`config.mk`:
```
export PLATFORM = asap7
export DESIGN_NAME = servo_pose_sequencer
export DESIGN_NICKNAME = d
export VERILOG_FILES = /design/src/rtl/servo_pose_sequencer.sv
export SDC_FILE = /design/constraint.sdc
export NUM_CORES = 1
export LEC_CHECK = 0
export BUFFER_PORTS_ARGS = -buffer_cell BUFx4_ASAP7_75t_R
export CAP_MARGIN = 0
export CORE_UTILIZATION = 25
export CORNER = TC
export CTS_CLUSTER_SIZE = 25
export DETAILED_ROUTE_END_ITERATION = 6
export GPL_TIMING_DRIVEN = 0
export PLACE_DENSITY = 0.51
export SYNTH_ARGS = -nofsm -noshare
export SYNTH_HDL_FRONTEND = slang
export SYNTH_SLANG_ARGS = --single-unit
```
`constraint.sdc`:
```
# times in ps, capacitances in fF
create_clock -name clk -period 950 [get_ports clk]
set_input_delay 142.5 -clock clk [delete_from_list [all_inputs] [get_ports clk]]
set_output_delay 142.5 -clock clk [all_outputs]
set_load 1 [all_outputs]
```
`src/rtl/servo_pose_sequencer.sv`:
```
// servo_pose_sequencer: FIFO of servo poses (duty, dwell) driven through a LOAD/MOVE/DWELL sequencer
module servo_pose_sequencer #(
  parameter int DEPTH       = 8,
  parameter int HOME_DUTY   = 80000,
  parameter int DUTY_MIN    = 50000,
  parameter int DUTY_MAX    = 100000,
  parameter int TICK_CYCLES = 50000
) (
  input  logic                     clk,
  input  logic                     reset,
  input  logic                     cmd_valid,
  output logic                     cmd_ready,
  input  logic [31:0]              cmd_duty,
  input  logic [15:0]              cmd_dwell,
  input  logic                     run,
  input  logic                     abort,
  output logic [31:0]              duty,
  input  logic [31:0]              current_duty,
  output logic                     busy,
  output logic                     done,
  output logic [$clog2(DEPTH):0]   count,
  output logic                     err_range
);
  localparam int AW = $clog2(DEPTH);
  localparam int CW = AW + 1;
  localparam int PW = TICK_CYCLES > 1 ? $clog2(TICK_CYCLES) : 1;
  typedef enum logic [1:0] {IDLE, LOAD, MOVE, DWELL} state_t;
  state_t        state;
  logic [31:0]   q_duty  [DEPTH];
  logic [15:0]   q_dwell [DEPTH];
  logic [AW-1:0] wr_ptr, rd_ptr;
  logic [15:0]   dwell_cnt;
  logic [PW-1:0] presc;
  logic          push, pop, lo, hi;
  logic [31:0]   clamped;
  assign cmd_ready = reset && !abort && count < CW'(DEPTH);
  assign push      = cmd_valid && cmd_ready;
  assign pop       = state == LOAD;
  assign lo        = cmd_duty < 32'(DUTY_MIN);
  assign hi        = cmd_duty > 32'(DUTY_MAX);
  assign clamped   = lo ? 32'(DUTY_MIN) : hi ? 32'(DUTY_MAX) : cmd_duty;
  assign busy      = state != IDLE;
  // pose storage; contents are don't-care until written
  always_ff @(posedge clk)
    if (push) begin
      q_duty[wr_ptr]  <= clamped;
      q_dwell[wr_ptr] <= cmd_dwell;
    end
  // queue pointers, occupancy and the sticky range error; abort flushes the queue
  always_ff @(posedge clk)
    if (!reset) begin
      wr_ptr    <= '0;
      rd_ptr    <= '0;
      count     <= '0;
      err_range <= 1'b0;
    end else begin
      if (push && (lo || hi)) err_range <= 1'b1;
      if (abort) begin
        wr_ptr <= '0;
        rd_ptr <= '0;
        count  <= '0;
      end else begin
        if (push) wr_ptr <= wr_ptr + AW'(1);
        if (pop) rd_ptr <= rd_ptr + AW'(1);
        count <= count + CW'(push) - CW'(pop);
      end
    end
  // sequencer: load head pose, wait for the servo to arrive, then hold for the dwell time
  always_ff @(posedge clk)
    if (!reset) begin
      state     <= IDLE;
      duty      <= 32'(HOME_DUTY);
      dwell_cnt <= '0;
      presc     <= '0;
      done      <= 1'b0;
    end else if (abort) begin
      state     <= IDLE;
      duty      <= current_duty;
      dwell_cnt <= '0;
      presc     <= '0;
      done      <= 1'b0;
    end else begin
      done <= 1'b0;
      case (state)
        IDLE: if (run && count != '0) state <= LOAD;
        LOAD: begin
          duty      <= q_duty[rd_ptr];
          dwell_cnt <= q_dwell[rd_ptr];
          state     <= MOVE;
        end
        MOVE: if (current_duty == duty) begin
          presc <= '0;
          state <= DWELL;
        end
        DWELL: if (dwell_cnt == '0) begin
          state <= run && count != '0 ? LOAD : IDLE;
          done  <= count == '0;
        end else if (presc == PW'(TICK_CYCLES - 1)) begin
          presc     <= '0;
          dwell_cnt <= dwell_cnt - 16'd1;
        end else begin
          presc <= presc + PW'(1);
        end
      endcase
    end
endmodule

```
==> summary.log <==
INFO  synthesis      yosys.area_share.simple=25.2%
INFO  cts            tritoncts=done
INFO  cts            ctsLongestPathBuffers=3
INFO  synthesis      largest_family_of_logic_cells_by_synthesized_area=simple AND/OR/NAND/NOR gates
INFO  cts            cts_num_sinks=345
INFO  power          leakagePower=0.284uW
INFO  cts            insertion_delay=95ps
INFO  die            pin_count=125
INFO  worst_hold_path worst_hold_path_type=reg -> reg
INFO  die            die-width=33.6microns
INFO  synthesis      synth_compound_area_share=23.6%
INFO  placed_design  port_buffers=123
INFO  finish         finalInstanceArea=279squm
INFO  job            max-cap-violations=0
INFO  finish         filler_cell_count=4429
INFO  die            floorplan.initialDensity=25.2%
INFO  critical_path  cp.required=808ps
INFO  detailed_routing detail_route.wirelength=7.65mm
INFO  finish         flow.area_growth_from_synthesis=12.0%
INFO  timing         fin_setup_tns=0ps
INFO  synthesis      synth.distinct_cells=37
INFO  synthesis      synth_adder_area_share=0.135%
INFO  critical_path  cp_data_arrival_time=258ps
INFO  global_routing global_route.overflow_total=0
INFO  finish         layout-drive-gt1-share=36.3%
INFO  synthesis      synth_xor_area_share=2.71%
INFO  timing         worst_relative_slew_slack=59.2%
INFO  global_routing grt_pass1_vias=16500
INFO  outcome        outcome=completed
INFO  die            floorplan.rows=116
INFO  placed_design  place.detailed.hpwl=5.56mm
INFO  detailed_routing routed_wire_length_per_instance=3.14microns
INFO  detailed_routing route.detailed.drc=0
INFO  synthesis      synth.net_count=2073
INFO  timing         achievable-frequency=2500MHz
INFO  die            die_h=33.6microns
INFO  cts            clkTransAtPathRegs=18ps
INFO  critical_path  critical_path.max_fanout=10
INFO  timing         hold-worst-slack=55.6ps
INFO  synthesis      synth_sequential_area_ratio=40.4%
INFO  detailed_routing num_vias=18700
INFO  timing         worst_slew_pin_slew=131ps
INFO  die            core_area=986squm
INFO  synthesis      post_synth_instance_area=249squm
INFO  critical_path  critical_path_source_type=register
INFO  power          total_power=899uW
INFO  global_routing global_route.usage.total=7.95%
INFO  global_routing first_pass_grt_wire_length=10.7mm
INFO  detailed_routing ant_nets=0
INFO  timing         finalCriticalPeriod=401ps
INFO  synthesis      count_of_yosys_warnings_during_synthesis=1
INFO  finish         nNetsFinal=2219
INFO  timing         final_min_period_over_clock_period=42.2%
INFO  die            die_area=1130squm
INFO  synthesis      post_syn_area_per_cell=0.125squm
INFO  synthesis      synth_seq_cells=345
INFO  global_routing maximum_number_of_pins_on_one_net_before_global_route_repair=23
INFO  cts            ctsHtreeMaxLevel=1
INFO  timing         hold_viol=0
INFO  cts            post_cts_hold_buffer_count=0
INFO  detailed_routing first_iter_violations=319
INFO  cts            cts-root-buf=BUFx8_ASAP7_75t_R
INFO  synthesis      post_synth_inst_count=1987
INFO  finish         final_util=28.3%
INFO  synthesis      synth-main-ff-cell=DFFHQNx1_ASAP7_75t_R
INFO  timing         timing.final.max_slew_violations=0
INFO  critical_path  critical_path.endpoint_type=output pin
INFO  detailed_routing post_drt_via_cell_ratio=7.65
INFO  finish         insertedDiodeCount=0
INFO  power          vdd_drop_max=1930uV
INFO  critical_path  crit_type=reg -> out
INFO  placed_design  placement.cell_area=270squm
INFO  placed_design  gp_routability_congestion=0.584
INFO  timing         rsz_0062_raised_after_global_routing=no
INFO  synthesis      async_sr_flop_fraction=0%
INFO  power          power_per_cell_area=3220nW/um^2
INFO  cts            cts_setup_buffers=0
INFO  timing         setup_viol=0
INFO  cts            ctsResizeCount=0
INFO  detailed_routing dr.pass1.iters=4
INFO  cts            tritoncts.num_buffers=21
INFO  timing         worst_clock_skew=11.3ps
[worst paths after layout]
path	slack [ps]	end	depth (start not counted)	from
min reg2reg	56	err_range	1	err_range
min	56	err_range	1	err_range
max	549	busy	3	state[1]
max reg2reg	585	q_duty[7][15]	7	count[3]
[stage by stage]
step                cells  setup slack, ps
floorplan            1987              548
global placement     2401              490
detailed placement   2401              491
CTS                  2438              541
global route         2438              537
finish               2438              549
[per-layer routing]
layer | wire [microns] | up-vias | share of wire (%) | GRT usage (%)
M7 | 0 | - | 0 | 0
M6 | 0 | 0 | 0 | 0
M5 | 226 | 0 | 3.0 | 1.71
M4 | 664 | 106 | 8.7 | 1.99
M3 | 3630 | 1019 | 47 | 16.1
M2 | 3130 | 10600 | 41 | 18.8
M1 | - | 6958 | - | -
[cell usage after synthesis (4+ instances only)]
cell                  count  area [sq um]
AND2x2_ASAP7_75t_R      131          11.5
AND3x1_ASAP7_75t_R       55          4.81
AND3x2_ASAP7_75t_R        5         0.510
AND4x1_ASAP7_75t_R       15          1.53
AO21x1_ASAP7_75t_R      229          20.0
AO31x2_ASAP7_75t_R        4         0.933
AOI21x1_ASAP7_75t_R      36          4.20
AOI221x1_ASAP7_75t_R      7          1.43
BUFx2_ASAP7_75t_R       123          8.97
BUFx3_ASAP7_75t_R        15          1.31
BUFx6f_ASAP7_75t_R        6         0.875
DFFHQNx1_ASAP7_75t_R    345           101
INVx1_ASAP7_75t_R       195          8.53
NAND2x1_ASAP7_75t_R     202          17.7
NOR2x1_ASAP7_75t_R      121          10.6
OA211x2_ASAP7_75t_R     156          18.2
OA21x2_ASAP7_75t_R       91          9.29
OA31x2_ASAP7_75t_R        9          1.97
OAI21x1_ASAP7_75t_R      10          1.17
OR2x2_ASAP7_75t_R        25          2.19
OR3x1_ASAP7_75t_R       108          9.45
OR4x1_ASAP7_75t_R        32          3.27
OR5x1_ASAP7_75t_R         6         0.700
XNOR2x2_ASAP7_75t_R      41          6.58
[sequential cells by signal, summed over array words and instances, names as in the netlist, named ones only]
signal	count
rd_ptr	3
q_duty	136
done	1
state	2
wr_ptr	3
q_dwell	128
dwell_cnt	16
presc	16
count	4
err_range	1
duty	32
[logic make-up after synthesis]
family | Yosys count
AOI/OAI and AO/OA | 552
xor gates and xnor gates | 42
adders and majority gates | 2
and+or+nand+nor | 704
DFF | 345
buffers and inverters | 342
[worst max-delay path, stage by stage (launching register included)]
cell and delay, ps:
DFFHQNx1_ASAP7_75t_R 67, BUFx2_ASAP7_75t_R 42, NAND2x1_ASAP7_75t_R 24, BUFx4_ASAP7_75t_R 31
[layout make-up]
cell class | instances | area [sq um] | share of cell area, %
plain buffers | 144 | 11.2 | 4.00
multi-input cells | 1300 | 128 | 46.1
well taps | 291 | 8.49 | 3.04
inverters | 198 | 8.70 | 3.12
flip-flops and latches | 345 | 101 | 36.1
clock buffers | 35 | 8.38 | 3.01
repair buffers | 123 | 12.6 | 4.50
clock inverters | 2 | 0.394 | 0.141
[power breakdown]
group / switching, uW / leakage (uW) / internal [uW] / total (uW)
logic: 37.7 / 0.195 / 56.8 / 94.7
registers: 11.2 / 0.0753 / 453 / 465
clock network: 157 / 0.0130 / 183 / 339
[cells in the final DEF (no fill, tap or decap), types with 9 or more instances in the layout]
cell type / synthesis / routed
DFFHQNx1_ASAP7_75t_R: 345 / 345
AO21x1_ASAP7_75t_R: 229 / 229
NAND2x1_ASAP7_75t_R: 202 / 202
INVx1_ASAP7_75t_R: 195 / 195
OA211x2_ASAP7_75t_R: 156 / 156
AND2x2_ASAP7_75t_R: 131 / 131
BUFx2_ASAP7_75t_R: 123 / 128
BUFx4_ASAP7_75t_R: 0 / 123
NOR2x1_ASAP7_75t_R: 121 / 121
OR3x1_ASAP7_75t_R: 108 / 108
OA21x2_ASAP7_75t_R: 91 / 91
AND3x1_ASAP7_75t_R: 55 / 55
XNOR2x2_ASAP7_75t_R: 41 / 41
AOI21x1_ASAP7_75t_R: 36 / 36
OR4x1_ASAP7_75t_R: 32 / 32
OR2x2_ASAP7_75t_R: 25 / 25
BUFx16f_ASAP7_75t_R: 0 / 18
AND4x1_ASAP7_75t_R: 15 / 15
BUFx3_ASAP7_75t_R: 15 / 15
OAI21x1_ASAP7_75t_R: 10 / 10
OA31x2_ASAP7_75t_R: 9 / 9
Power figures use the tool's default switching activity.
